<file path="config.mk">
export PLATFORM = ihp-sg13g2
export DESIGN_NAME = bullet_mem_scheduler
export DESIGN_NICKNAME = d
export VERILOG_FILES = /design/src/rtl/bullet_pkg.sv /design/src/rtl/bullet_mem_scheduler.sv
export SDC_FILE = /design/constraint.sdc
export NUM_CORES = 1
export LEC_CHECK = 0
export ABC_AREA = 1
export BUFFER_PORTS_ARGS = -buffer_cell sg13g2_buf_2
export CAP_MARGIN = 30
export CORE_MARGIN = 25
export CORE_UTILIZATION = 39
export CTS_CLUSTER_SIZE = 5
export DETAILED_ROUTE_END_ITERATION = 8
export PLACE_DENSITY = 0.87
export SLEW_MARGIN = 0
export SYNTH_ARGS = -nofsm -noshare
export SYNTH_HDL_FRONTEND = slang
export SYNTH_SLANG_ARGS = --single-unit
</file>
<file path="constraint.sdc">
create_clock -name clock -period 1.93 [get_ports clock]
set_input_delay 0.193 -clock clock [delete_from_list [all_inputs] [get_ports clock]]
set_output_delay 0.193 -clock clock [all_outputs]
set_load 0.02 [all_outputs]
</file>
<file path="src/rtl/bullet_pkg.sv">
// Shared widths, timing constants and FSM encoding
// for the bullet memory scheduler.
package bullet_pkg;

  localparam int DATA_W = 24;
  localparam int ADDR_W = 6;
  localparam int ROW_W  = 11;
  localparam int CNT_W  = 16;

  localparam logic [ROW_W-1:0] V_ACTIVE = 11'd1080;

  typedef enum logic [1:0] {
    ACTIVE = 2'd0,
    START  = 2'd1,
    UPDATE = 2'd2,
    DONE   = 2'd3
  } state_e;

  localparam logic OWN_REN = 1'b0;
  localparam logic OWN_UPD = 1'b1;

endpackage

</file>
<file path="src/rtl/bullet_mem_scheduler.sv">
// Shares bullet_memory between the scanline renderer and the
// per-frame update engine, which runs only during vertical blanking.
module bullet_mem_scheduler
  import bullet_pkg::*;
(
  input  logic              clock,
  input  logic              reset,
  input  logic [ROW_W-1:0]  display_row,
  input  logic [ADDR_W-1:0] ren_rdaddr,
  input  logic [ADDR_W-1:0] upd_rdaddr,
  input  logic [ADDR_W-1:0] upd_wraddr,
  input  logic [DATA_W-1:0] upd_wrdata,
  input  logic              upd_wren,
  input  logic              upd_done,
  input  logic [DATA_W-1:0] mem_q,
  output logic [ADDR_W-1:0] mem_rdaddr,
  output logic [ADDR_W-1:0] mem_wraddr,
  output logic [DATA_W-1:0] mem_data,
  output logic              mem_wren,
  output logic [DATA_W-1:0] rd_data,
  output logic              rd_owner,
  output logic              calc,
  output logic              upd_start,
  output logic              overrun,
  output logic [CNT_W-1:0]  frame_count
);

  state_e state, state_nx;
  logic   blank, blank_q;
  logic   win_start, win_end;
  logic   grant;
  logic   done_hit, abort_hit;

  assign blank     = (display_row >= V_ACTIVE);
  assign win_start = blank & ~blank_q;
  assign win_end   = ~blank & blank_q;

  assign done_hit  = (state == UPDATE) & upd_done;
  assign abort_hit = (state == UPDATE) & win_end & ~upd_done;

  // blank_q resets high so a reset released
  // inside blanking never opens a window
  always_ff @(posedge clock or negedge reset) begin
    if (!reset) blank_q <= 1'b1;
    else        blank_q <= blank;
  end

  // state register
  always_ff @(posedge clock or negedge reset) begin
    if (!reset) state <= ACTIVE;
    else        state <= state_nx;
  end

  // next state, grant and handshake outputs
  always_comb begin
    state_nx  = state;
    grant     = OWN_REN;
    calc      = 1'b0;
    upd_start = 1'b0;
    mem_wren  = 1'b0;
    unique case (state)
      ACTIVE: begin
        if (win_start) state_nx = START;
      end
      START: begin
        upd_start = 1'b1;
        calc      = 1'b1;
        grant     = OWN_UPD;
        state_nx  = UPDATE;
      end
      UPDATE: begin
        calc     = 1'b1;
        grant    = OWN_UPD;
        mem_wren = upd_wren;
        if (upd_done)     state_nx = win_end ? ACTIVE : DONE;
        else if (win_end) state_nx = ACTIVE;
      end
      DONE: begin
        if (win_end) state_nx = ACTIVE;
      end
      default: state_nx = ACTIVE;
    endcase
  end

  // port mux follows the current grant
  always_comb begin
    mem_rdaddr = (grant == OWN_UPD) ? upd_rdaddr : ren_rdaddr;
    mem_wraddr = (grant == OWN_UPD) ? upd_wraddr : '0;
    mem_data   = (grant == OWN_UPD) ? upd_wrdata : '0;
  end

  assign rd_data = mem_q;

  // memory read is registered, so the tag lags grant by one
  always_ff @(posedge clock or negedge reset) begin
    if (!reset) rd_owner <= 1'b0;
    else        rd_owner <= grant;
  end

  // completed-update counter
  always_ff @(posedge clock or negedge reset) begin
    if (!reset)        frame_count <= '0;
    else if (done_hit) frame_count <= frame_count + CNT_W'(1);
  end

  // overrun: cleared as a new window opens, set on abort
  always_ff @(posedge clock or negedge reset) begin
    if (!reset)                              overrun <= 1'b0;
    else if (state == ACTIVE && win_start)   overrun <= 1'b0;
    else if (abort_hit)                      overrun <= 1'b1;
  end

endmodule

</file>
==> impl_metrics.env, run 1 <==
export IMPL_setup_tns_ps=0
export IMPL_cp_max_fo=8
export IMPL_maxSlewViolCount=0
export IMPL_cts_buffers_inserted=5
export IMPL_cts_sinks=21
export IMPL_synth_area_top_cells="dfrbpq_1, nor2b_1, buf_1"
export IMPL_max_clock_path_buffers=2
export IMPL_worstSetupEndpointType="output port"
export IMPL_synthesis_nets=238
export IMPL_grt_pass1_vias=1343
export IMPL_placed_cells=248
export IMPL_layoutNonFillerInstCount=256
export IMPL_dieArea_sq_mm=0.0161
export IMPL_synth_largest_area_cell="dfrbpq_1"
export IMPL_vias_per_cell=4.97
export IMPL_synth_comb_area_leader="simple AND/OR/NAND/NOR gates"
export IMPL_final_area_sq_mm=0.00325
export IMPL_taps=0
export IMPL_rsz0062_at_grt="false"
export IMPL_synth_avg_cell_area_sq_um=14.7
export IMPL_hp_class="input port to async pin"
export IMPL_drive_gt1_share_pct=48.8
export IMPL_gr_total_overflow=0
export IMPL_syn_inst=157
export IMPL_place_area_sq_mm=0.00316
export IMPL_syn_area_sq_mm=0.00230
export IMPL_synthXorXnorAreaFrac_pct=8.83
export IMPL_drc_errors=0
export IMPL_die_w_microns=127
export IMPL_dp_hpwl_microns=6730
export IMPL_initial_core_util_pct=42.0
export IMPL_synth_compound_area_share_pct=1.18
export IMPL_arrival_ps=1330
export IMPL_final_net_count=336
export IMPL_clk_pin_slew_worst_paths_ps=40
export IMPL_numPortBuffers=110
export IMPL_synth_top_area_share_pct=44.7
export IMPL_setup_violations_final=0
export IMPL_ys_seq_area_share_pct=44.7
export IMPL_num_rows=19
export IMPL_grt_pass1_wl_microns=10400
export IMPL_final_util_pct=59.3
export IMPL_cts_tree="built"
export IMPL_globalplace_congestion=0.589
export IMPL_fmax_ghz=0.655
export IMPL_first_iter_violations=45
export IMPL_fillers=296
export IMPL_fin_crit_sh_pct=79.1
export IMPL_slew_headroom_pct=87.5
export IMPL_power_density_mw_per_mm2=594
export IMPL_synth_ff_type="dfrbpq_1"
export IMPL_final_hold_viol_count=0
export IMPL_p_leak_nw=164
export IMPL_worstSetupPathType="flop to output port"
export IMPL_tightest_slew_ps=315
export IMPL_crit_path_start_kind="flop"
export IMPL_fin_crit_ps=1530
export IMPL_vias=1273
export IMPL_cts_root_buf="buf_4"
export IMPL_wirelength_microns=7470
export IMPL_h_tree_depth=2
export IMPL_ys_types=20
export IMPL_dr_pass1_iters=4
export IMPL_clock_latency_ps=190
export IMPL_drv_fanout=0
export IMPL_status="finished clean"
export IMPL_synthSimpleGateAreaFrac_pct=27.3
export IMPL_ys_ff_latch=21
export IMPL_final_seq_area_sq_mm=0.00103
export IMPL_dieHeight_microns=127
export IMPL_io_pins=162
export IMPL_area_growth_pct=41.2
export IMPL_cts_setup_buffers=0
export IMPL_ys_warn_count=1
export IMPL_antenna_found_initial=0
export IMPL_grtUsageTotal_pct=6.28
export IMPL_layout_common_cells="buf_2, nor2b_1, dfrbpq_1"
export IMPL_core_sq_mm=0.00548
export IMPL_synth_mux_area_share_pct=4.73
export IMPL_ctsResizeCount=0
export IMPL_postCtsHoldBufs=0
export IMPL_finalPower_mw=1.93
export IMPL_grt_max_degree=9
export IMPL_wl_per_cell_microns=29.2
export IMPL_cap_violations=0
export IMPL_final_common_cell="buf_2"
export IMPL_num_antenna_cells=0
export IMPL_postRouteAntennaNets=0
export IMPL_skew_ps=3.62
export IMPL_worstPathRequired_ps=1740
export IMPL_peakVddDrop_mv=4.64
export IMPL_multi_input_area_sq_um=967
## synth_stat cells (2+ instances only)
| cell | instances |
|---|---|
| nand4_1 | 3 |
| dfrbpq_1 | 21 |
| xor2_1 | 4 |
| nor2_1 | 7 |
| a21oi_1 | 2 |
| mux2_1 | 6 |
| nor3_2 | 4 |
| nor2_2 | 2 |
| nand2_1 | 10 |
| buf_1 | 28 |
| inv_1 | 14 |
| nand3_1 | 6 |
| nor2b_1 | 33 |
| inv_2 | 2 |
| xnor2_1 | 10 |
## critical path: stages (launching register included)
cell,delay (ps)
dfrbpq_1,200
inv_1,50
nor2_1,50
nor2_1,260
buf_1,220
buf_1,190
inv_1,60
buf_2,100
## sequential cells by signal (all words and copies together) (netlist names)
name,count
blank_q,1
frame_count,16
overrun,1
rd_owner,1
state,2
## cell families after synthesis
family | count (synthesis)
AOI/OAI and AO/OA | 3
xor gates and xnor gates | 14
buffers and inverters | 45
DFF | 21
muxes | 6
and+or+nand+nor | 68
## path summary, 6_finish.rpt
check | from | to | slack (ps) | cells past startpoint
max | state[0] | calc | 400 | 7
min | reset | frame_count[15] | 170 | 1
max reg2reg | state[1] | frame_count[15] | 560 | 10
min reg2reg | frame_count[6] | frame_count[6] | 300 | 1
max in group asynchronous | reset | frame_count[9] | 1320 | 3
min in group clock | upd_done | state[0] | 210 | 3
## per-stage QoR
step                      setup WS (ps)  hold WS [ps]
final                               403           174
after CTS                           371           170
after global routing                235           160
after floorplan                     691           290
after detailed placement            545           282
after global placement              590           270
## power breakdown
| group | internal (mW) | switching [mW] |
|---|---|---|
| clock | 0.0999 | 0.0936 |
| combinational | 0.388 | 0.580 |
| sequential | 0.716 | 0.0522 |
| total | 1.20 | 0.726 |
## layout make-up
cell class | count | area share (%)
repair buffers | 119 | 32.7
multi-input cells | 91 | 29.8
clock buffers | 5 | 2.23
inverters | 17 | 3.13
clock inverters | 3 | 0.503
flip-flops and latches | 21 | 31.7
## layer usage
metal   track usage, %  up-vias  wire length (microns)
Metal5               0        -                      0
Metal4               0        0                     99
Metal3            10.1       16                   3200
Metal2            15.7      577                   4160
Metal1               -      680                      -
No activity file was read; power rests on OpenSTA's default activity.
==> inputs of run 2 (changes only) <==
--- a/config.mk
+++ b/config.mk
@@ -9,10 +9,10 @@
 export BUFFER_PORTS_ARGS = -buffer_cell sg13g2_buf_2
 export CAP_MARGIN = 30
 export CORE_MARGIN = 25
-export CORE_UTILIZATION = 39
+export CORE_UTILIZATION = 36
 export CTS_CLUSTER_SIZE = 5
 export DETAILED_ROUTE_END_ITERATION = 8
-export PLACE_DENSITY = 0.87
+export PLACE_DENSITY = 0.81
 export SLEW_MARGIN = 0
 export SYNTH_ARGS = -nofsm -noshare
 export SYNTH_HDL_FRONTEND = slang
==> constraint.sdc (replaced) <==
create_clock -name clock -period 1.5 [get_ports clock]
set_input_delay 0.15 -clock clock [delete_from_list [all_inputs] [get_ports clock]]
set_output_delay 0.15 -clock clock [all_outputs]
set_load 0.02 [all_outputs]
==> run 2 against run 1 <==
  * Design area increased by 0.73%
  * Core utilization down 4.6 points
  * Via count fell by 2.5%
  * Wire length is 4.1% lower
  * Largest cell class unchanged
  * Highest routed layer unchanged
==> impl_metrics.env, run 2 (synthesis gave the netlist of run 1 again) <==
export IMPL_hp_class="input port to async pin"
export IMPL_pwr_share_clk_pct=10.0
export IMPL_num_antenna_cells=0
export IMPL_layoutNonFillerInstCount=259
export IMPL_p_leak_nw=191
export IMPL_final_common_cell="buf_2"
export IMPL_drv_fanout=0
export IMPL_worstPathRequired_ps=1350
export IMPL_placed_cells=250
export IMPL_area_growth_pct=42.3
export IMPL_setup_ws_ps=160
export IMPL_status="finished clean"
export IMPL_seq_power_share_pct=39.5
export IMPL_setup_tns_ps=0
export IMPL_skew_ps=4.38
export IMPL_largest_register="frame_count"
export IMPL_io_pins=162
export IMPL_fin_crit_ps=1340
export IMPL_slew_headroom_pct=91.1
export IMPL_cts_tree="built"
export IMPL_internal_power_mw=1.56
export IMPL_drc_errors=0
export IMPL_max_clock_path_buffers=2
export IMPL_swShare_pct=37.5
export IMPL_h_tree_depth=2
export IMPL_cap_violations=0
export IMPL_grt_max_degree=9
export IMPL_top_regs="frame_count (16), state (2)"
export IMPL_drive_gt1_share_pct=48.6
export IMPL_place_area_sq_mm=0.00318
export IMPL_power_density_mw_per_mm2=765
export IMPL_clk_pin_slew_worst_paths_ps=40
export IMPL_dieHeight_microns=130
export IMPL_slowest_stage="dfrbpq_1"
export IMPL_tightest_slew_ps=223
export IMPL_clock_latency_ps=190
export IMPL_rsz0062_at_grt="false"
export IMPL_p_sw_mw=0.939
export IMPL_globalplace_congestion=0.622
export IMPL_initial_core_util_pct=38.4
export IMPL_pwr_share_comb_pct=50.5
export IMPL_fmax_ghz=0.746
export IMPL_multi_input_area_sq_um=967
export IMPL_final_net_count=339
export IMPL_final_hold_viol_count=0
export IMPL_first_iter_violations=52
export IMPL_numPortBuffers=110
export IMPL_taps=0
export IMPL_maxSlewViolCount=0
export IMPL_worst_r2r_path_depth=8
export IMPL_postRouteAntennaNets=0
export IMPL_vias_per_cell=4.79
export IMPL_vias=1241
export IMPL_antenna_found_initial=0
export IMPL_crit_path_start_kind="flop"
export IMPL_arrival_ps=1190
export IMPL_worstSetupEndpointType="output port"
export IMPL_fin_crit_sh_pct=89.4
export IMPL_dr_pass1_iters=4
export IMPL_cts_root_buf="buf_4"
export IMPL_cp_max_fo=6
export IMPL_grt_pass1_wl_microns=10200
export IMPL_final_util_pct=54.7
export IMPL_postCtsHoldBufs=0
export IMPL_wl_per_cell_microns=27.6
export IMPL_peakVddDrop_mv=11.9
export IMPL_grt_pass1_vias=1385
export IMPL_wirelength_microns=7160
export IMPL_final_area_sq_mm=0.00327
export IMPL_cp_cell_sequence="inv_1, nor2_1, nor2_1, buf_1, buf_1, nor2b_1, buf_2"
export IMPL_cts_sinks=21
export IMPL_ctsResizeCount=0
export IMPL_dp_hpwl_microns=6380
export IMPL_final_seq_area_sq_mm=0.00103
export IMPL_gr_total_overflow=0
export IMPL_dieArea_sq_mm=0.0169
export IMPL_timing_hold_ws_ps=171
export IMPL_cts_buffers_inserted=5
export IMPL_grtUsageTotal_pct=5.63
export IMPL_die_w_microns=130
export IMPL_finalPower_mw=2.50
export IMPL_num_rows=20
export IMPL_cp_slowest_stage_delay_ps=210
export IMPL_fillers=343
export IMPL_worstSetupPathType="flop to output port"
export IMPL_core_sq_mm=0.00599
export IMPL_setup_violations_final=0
export IMPL_largest_register_ffs=16
export IMPL_layout_common_cells="buf_2, nor2b_1, dfrbpq_1"
export IMPL_post_place_ws_ps=165
run 2: final cells by class:
class                           instances  area share, %
Inverter                               17           3.10
Clock buffer                            5           2.22
Timing Repair Buffer                  122           33.2
Clock inverter                          3          0.499
Multi-Input combinational cell         91           29.5
Sequential cell                        21           31.4
run 2: critical path, delay by kind of cell (launching register included):
| family | cells | cell delay, ps |
|---|---|---|
| flops | 1 | 210 |
| buf+inv | 4 | 480 |
| simple gates | 3 | 320 |
run 2: what timing repair did:
item / 4_1_cts / 5_1_grt
hold endpoints to repair: 0 / 0
setup buffers: 0 / 1
endpoints found under the setup margin: 0 / 1
run 2: per-layer routing:
| metal | track usage (%) | routed length, microns | part of all wire (%) | up-vias |
|---|---|---|---|---|
| Metal4 | 0.0794 | 28 | 0.39 | 0 |
| Metal1 | - | - | - | 680 |
| Metal3 | 9.62 | 3470 | 48 | 14 |
| Metal5 | 0 | 0 | 0 | - |
| Metal2 | 13.2 | 3660 | 51 | 547 |
run 2: power groups by stage:
stage	sequential (mW)	combinational (mW)	clock [mW]
CTS	0.991	1.29	0.258
detailed placement	0.999	1.29	0
global placement	0.990	1.27	0
global route	1.00	1.37	0.278
finish	0.989	1.26	0.250
floorplan	1.04	0.690	0
run 2: path summary, 6_finish.rpt:
| check | slack (ps) | start | end |
|---|---|---|---|
| setup / recovery | 160 | state[0] | mem_data[19] |
| hold / removal | 170 | reset | frame_count[12] |
| setup reg to reg | 190 | frame_count[1] | frame_count[15] |
| hold reg to reg | 280 | frame_count[15] | frame_count[15] |
| max in group asynchronous | 930 | reset | frame_count[13] |
| min in group clock | 170 | upd_done | state[0] |
==> inputs of run 3 (changes only) <==
--- a/config.mk
+++ b/config.mk
@@ -9,10 +9,11 @@
 export BUFFER_PORTS_ARGS = -buffer_cell sg13g2_buf_2
 export CAP_MARGIN = 30
 export CORE_MARGIN = 25
-export CORE_UTILIZATION = 36
+export CORE_UTILIZATION = 37
+export CTS_BUF_LIST = sg13g2_buf_4 sg13g2_buf_8
 export CTS_CLUSTER_SIZE = 5
 export DETAILED_ROUTE_END_ITERATION = 8
-export PLACE_DENSITY = 0.81
+export PLACE_DENSITY = 0.92
 export SLEW_MARGIN = 0
 export SYNTH_ARGS = -nofsm -noshare
 export SYNTH_HDL_FRONTEND = slang
==> run 3 against run 2 <==
  * Register-to-register slack got worse by 20 ps
  * Clock power increased by 2%
  * Design area decreased by 0.72%
  * Setup slack improved by 0.82 ps
  * Worst hold slack about the same
  * Wire length decreased by 1.2%
  * Critical path depth unchanged
  * Die area decreased by 1.7%
==> impl_metrics.env, run 3 (synthesis gave the netlist of run 1 again) <==
export IMPL_antenna_found_initial=0
export IMPL_status="finished clean"
export IMPL_max_clock_path_buffers=2
export IMPL_fin_crit_ps=1340
export IMPL_wirelength_microns=7070
export IMPL_first_iter_violations=42
export IMPL_worstPathRequired_ps=1350
export IMPL_setup_violations_final=0
export IMPL_dp_hpwl_microns=6350
export IMPL_layout_common_cells="buf_2, nor2b_1, dfrbpq_1"
export IMPL_vias=1213
export IMPL_grt_pass1_wl_microns=10300
export IMPL_drc_errors=0
export IMPL_area_growth_pct=41.2
export IMPL_grtUsagemetal4_pct=0.228
export IMPL_num_rows=20
export IMPL_cp_cell_sequence="inv_1, nor2_1, nor2_1, buf_1, buf_1, nor2b_1, buf_2"
export IMPL_final_area_sq_mm=0.00325
export IMPL_final_hold_viol_count=0
export IMPL_grt_use_metal2_pct=12.9
export IMPL_cp_slowest_stage_delay_ps=210
export IMPL_hp_class="input port to flop"
export IMPL_grt_max_degree=9
export IMPL_vias_per_cell=4.74
export IMPL_peakVddDrop_mv=4.14
export IMPL_rsz0062_at_grt="false"
export IMPL_globalplace_congestion=0.639
export IMPL_cts_sinks=21
export IMPL_grt_metal3_usage_pct=11.1
export IMPL_setup_ws_ps=160
export IMPL_cts_tree="built"
export IMPL_largest_register_ffs=16
export IMPL_worstSetupEndpointType="output port"
export IMPL_clock_latency_ps=190
export IMPL_dieArea_sq_mm=0.0166
export IMPL_postRouteAntennaNets=0
export IMPL_taps=0
export IMPL_cap_violations=0
export IMPL_gr_total_overflow=0
export IMPL_final_common_cell="buf_2"
export IMPL_core_sq_mm=0.00591
export IMPL_skew_ps=5.46
export IMPL_slowest_stage="dfrbpq_1"
export IMPL_worstSetupPathType="flop to output port"
export IMPL_drv_fanout=0
export IMPL_place_area_sq_mm=0.00316
export IMPL_cts_buffers_inserted=5
export IMPL_layoutNonFillerInstCount=256
export IMPL_dieHeight_microns=129
export IMPL_fmax_ghz=0.747
export IMPL_clk_pin_slew_worst_paths_ps=40
export IMPL_wl_per_cell_microns=27.6
export IMPL_h_tree_depth=2
export IMPL_slew_headroom_pct=91.2
export IMPL_die_w_microns=129
export IMPL_crit_path_start_kind="flop"
export IMPL_top_regs="frame_count (16), state (2)"
export IMPL_placed_cells=248
export IMPL_final_util_pct=54.9
export IMPL_timing_critical_path_buf_inv=4
export IMPL_numPortBuffers=110
export IMPL_initial_core_util_pct=38.9
export IMPL_io_pins=162
export IMPL_cp_max_fo=8
export IMPL_tightest_slew_ps=220
export IMPL_drive_gt1_share_pct=48.8
export IMPL_largest_register="frame_count"
export IMPL_final_net_count=336
export IMPL_grt_busiest_layer="Metal2"
export IMPL_finalPower_mw=2.49
export IMPL_ctsResizeCount=0
export IMPL_maxSlewViolCount=0
export IMPL_setup_tns_ps=0
export IMPL_fillers=337
export IMPL_cts_setup_buffers=0
export IMPL_postCtsHoldBufs=0
export IMPL_timing_hold_ws_ps=171
export IMPL_post_place_ws_ps=169
export IMPL_grtUsageTotal_pct=6.01
export IMPL_power_density_mw_per_mm2=767
export IMPL_arrival_ps=1190
export IMPL_dr_pass1_iters=4
export IMPL_fin_crit_sh_pct=89.3
export IMPL_cp_top_family="buffers and inverters"
export IMPL_p_leak_nw=188
export IMPL_cts_root_buf="buf_4"
export IMPL_num_antenna_cells=0
export IMPL_grt_pass1_vias=1368
==> run 3: cell count changes in the layout (fill, tap and decap cells not counted), sizes merged <==
| cell | delta |
|---|---|
| buf | -3 |
==> run 3: worst reg2reg max path: cells and delay by family, from the launching register on <==
family        cells  stage delay (ps)
simple gates      9             1010
flops             1              230
==> run 3: worst paths after layout <==
kind,startpoint,endpoint,slack (ps),cells after the start
worst max-delay path,state[0],mem_data[19],160,7
worst max register to register,frame_count[1],frame_count[14],170,9
worst min-delay path,upd_done,state[0],170,3
worst min register to register,frame_count[15],frame_count[15],280,1
min in group asynchronous,reset,frame_count[11],180,1
max in group asynchronous,reset,frame_count[3],1020,2
==> run 3: metal layers <==
metal | wire length (microns) | up-vias
Metal1 | - | 677
Metal2 | 3250 | 515
Metal3 | 3690 | 19
Metal4 | 115 | 2
Metal5 | 21 | -
==> run 3: power by group <==
group / total [mW] / switching (mW) / internal (mW)
registers: 0.991 / 0.0704 / 0.921
clock network: 0.256 / 0.127 / 0.129
logic: 1.25 / 0.742 / 0.504
==> run 3: layout make-up <==
class / instances / area [sq um] / share of cell area (%)
Sequential cell: 21 / 1030 / 31.7
Inverter: 17 / 102 / 3.13
Multi-Input combinational cell: 91 / 967 / 29.8
Clock buffer: 5 / 72.6 / 2.23
Clock inverter: 3 / 16.3 / 0.503
Timing Repair Buffer: 119 / 1060 / 32.7
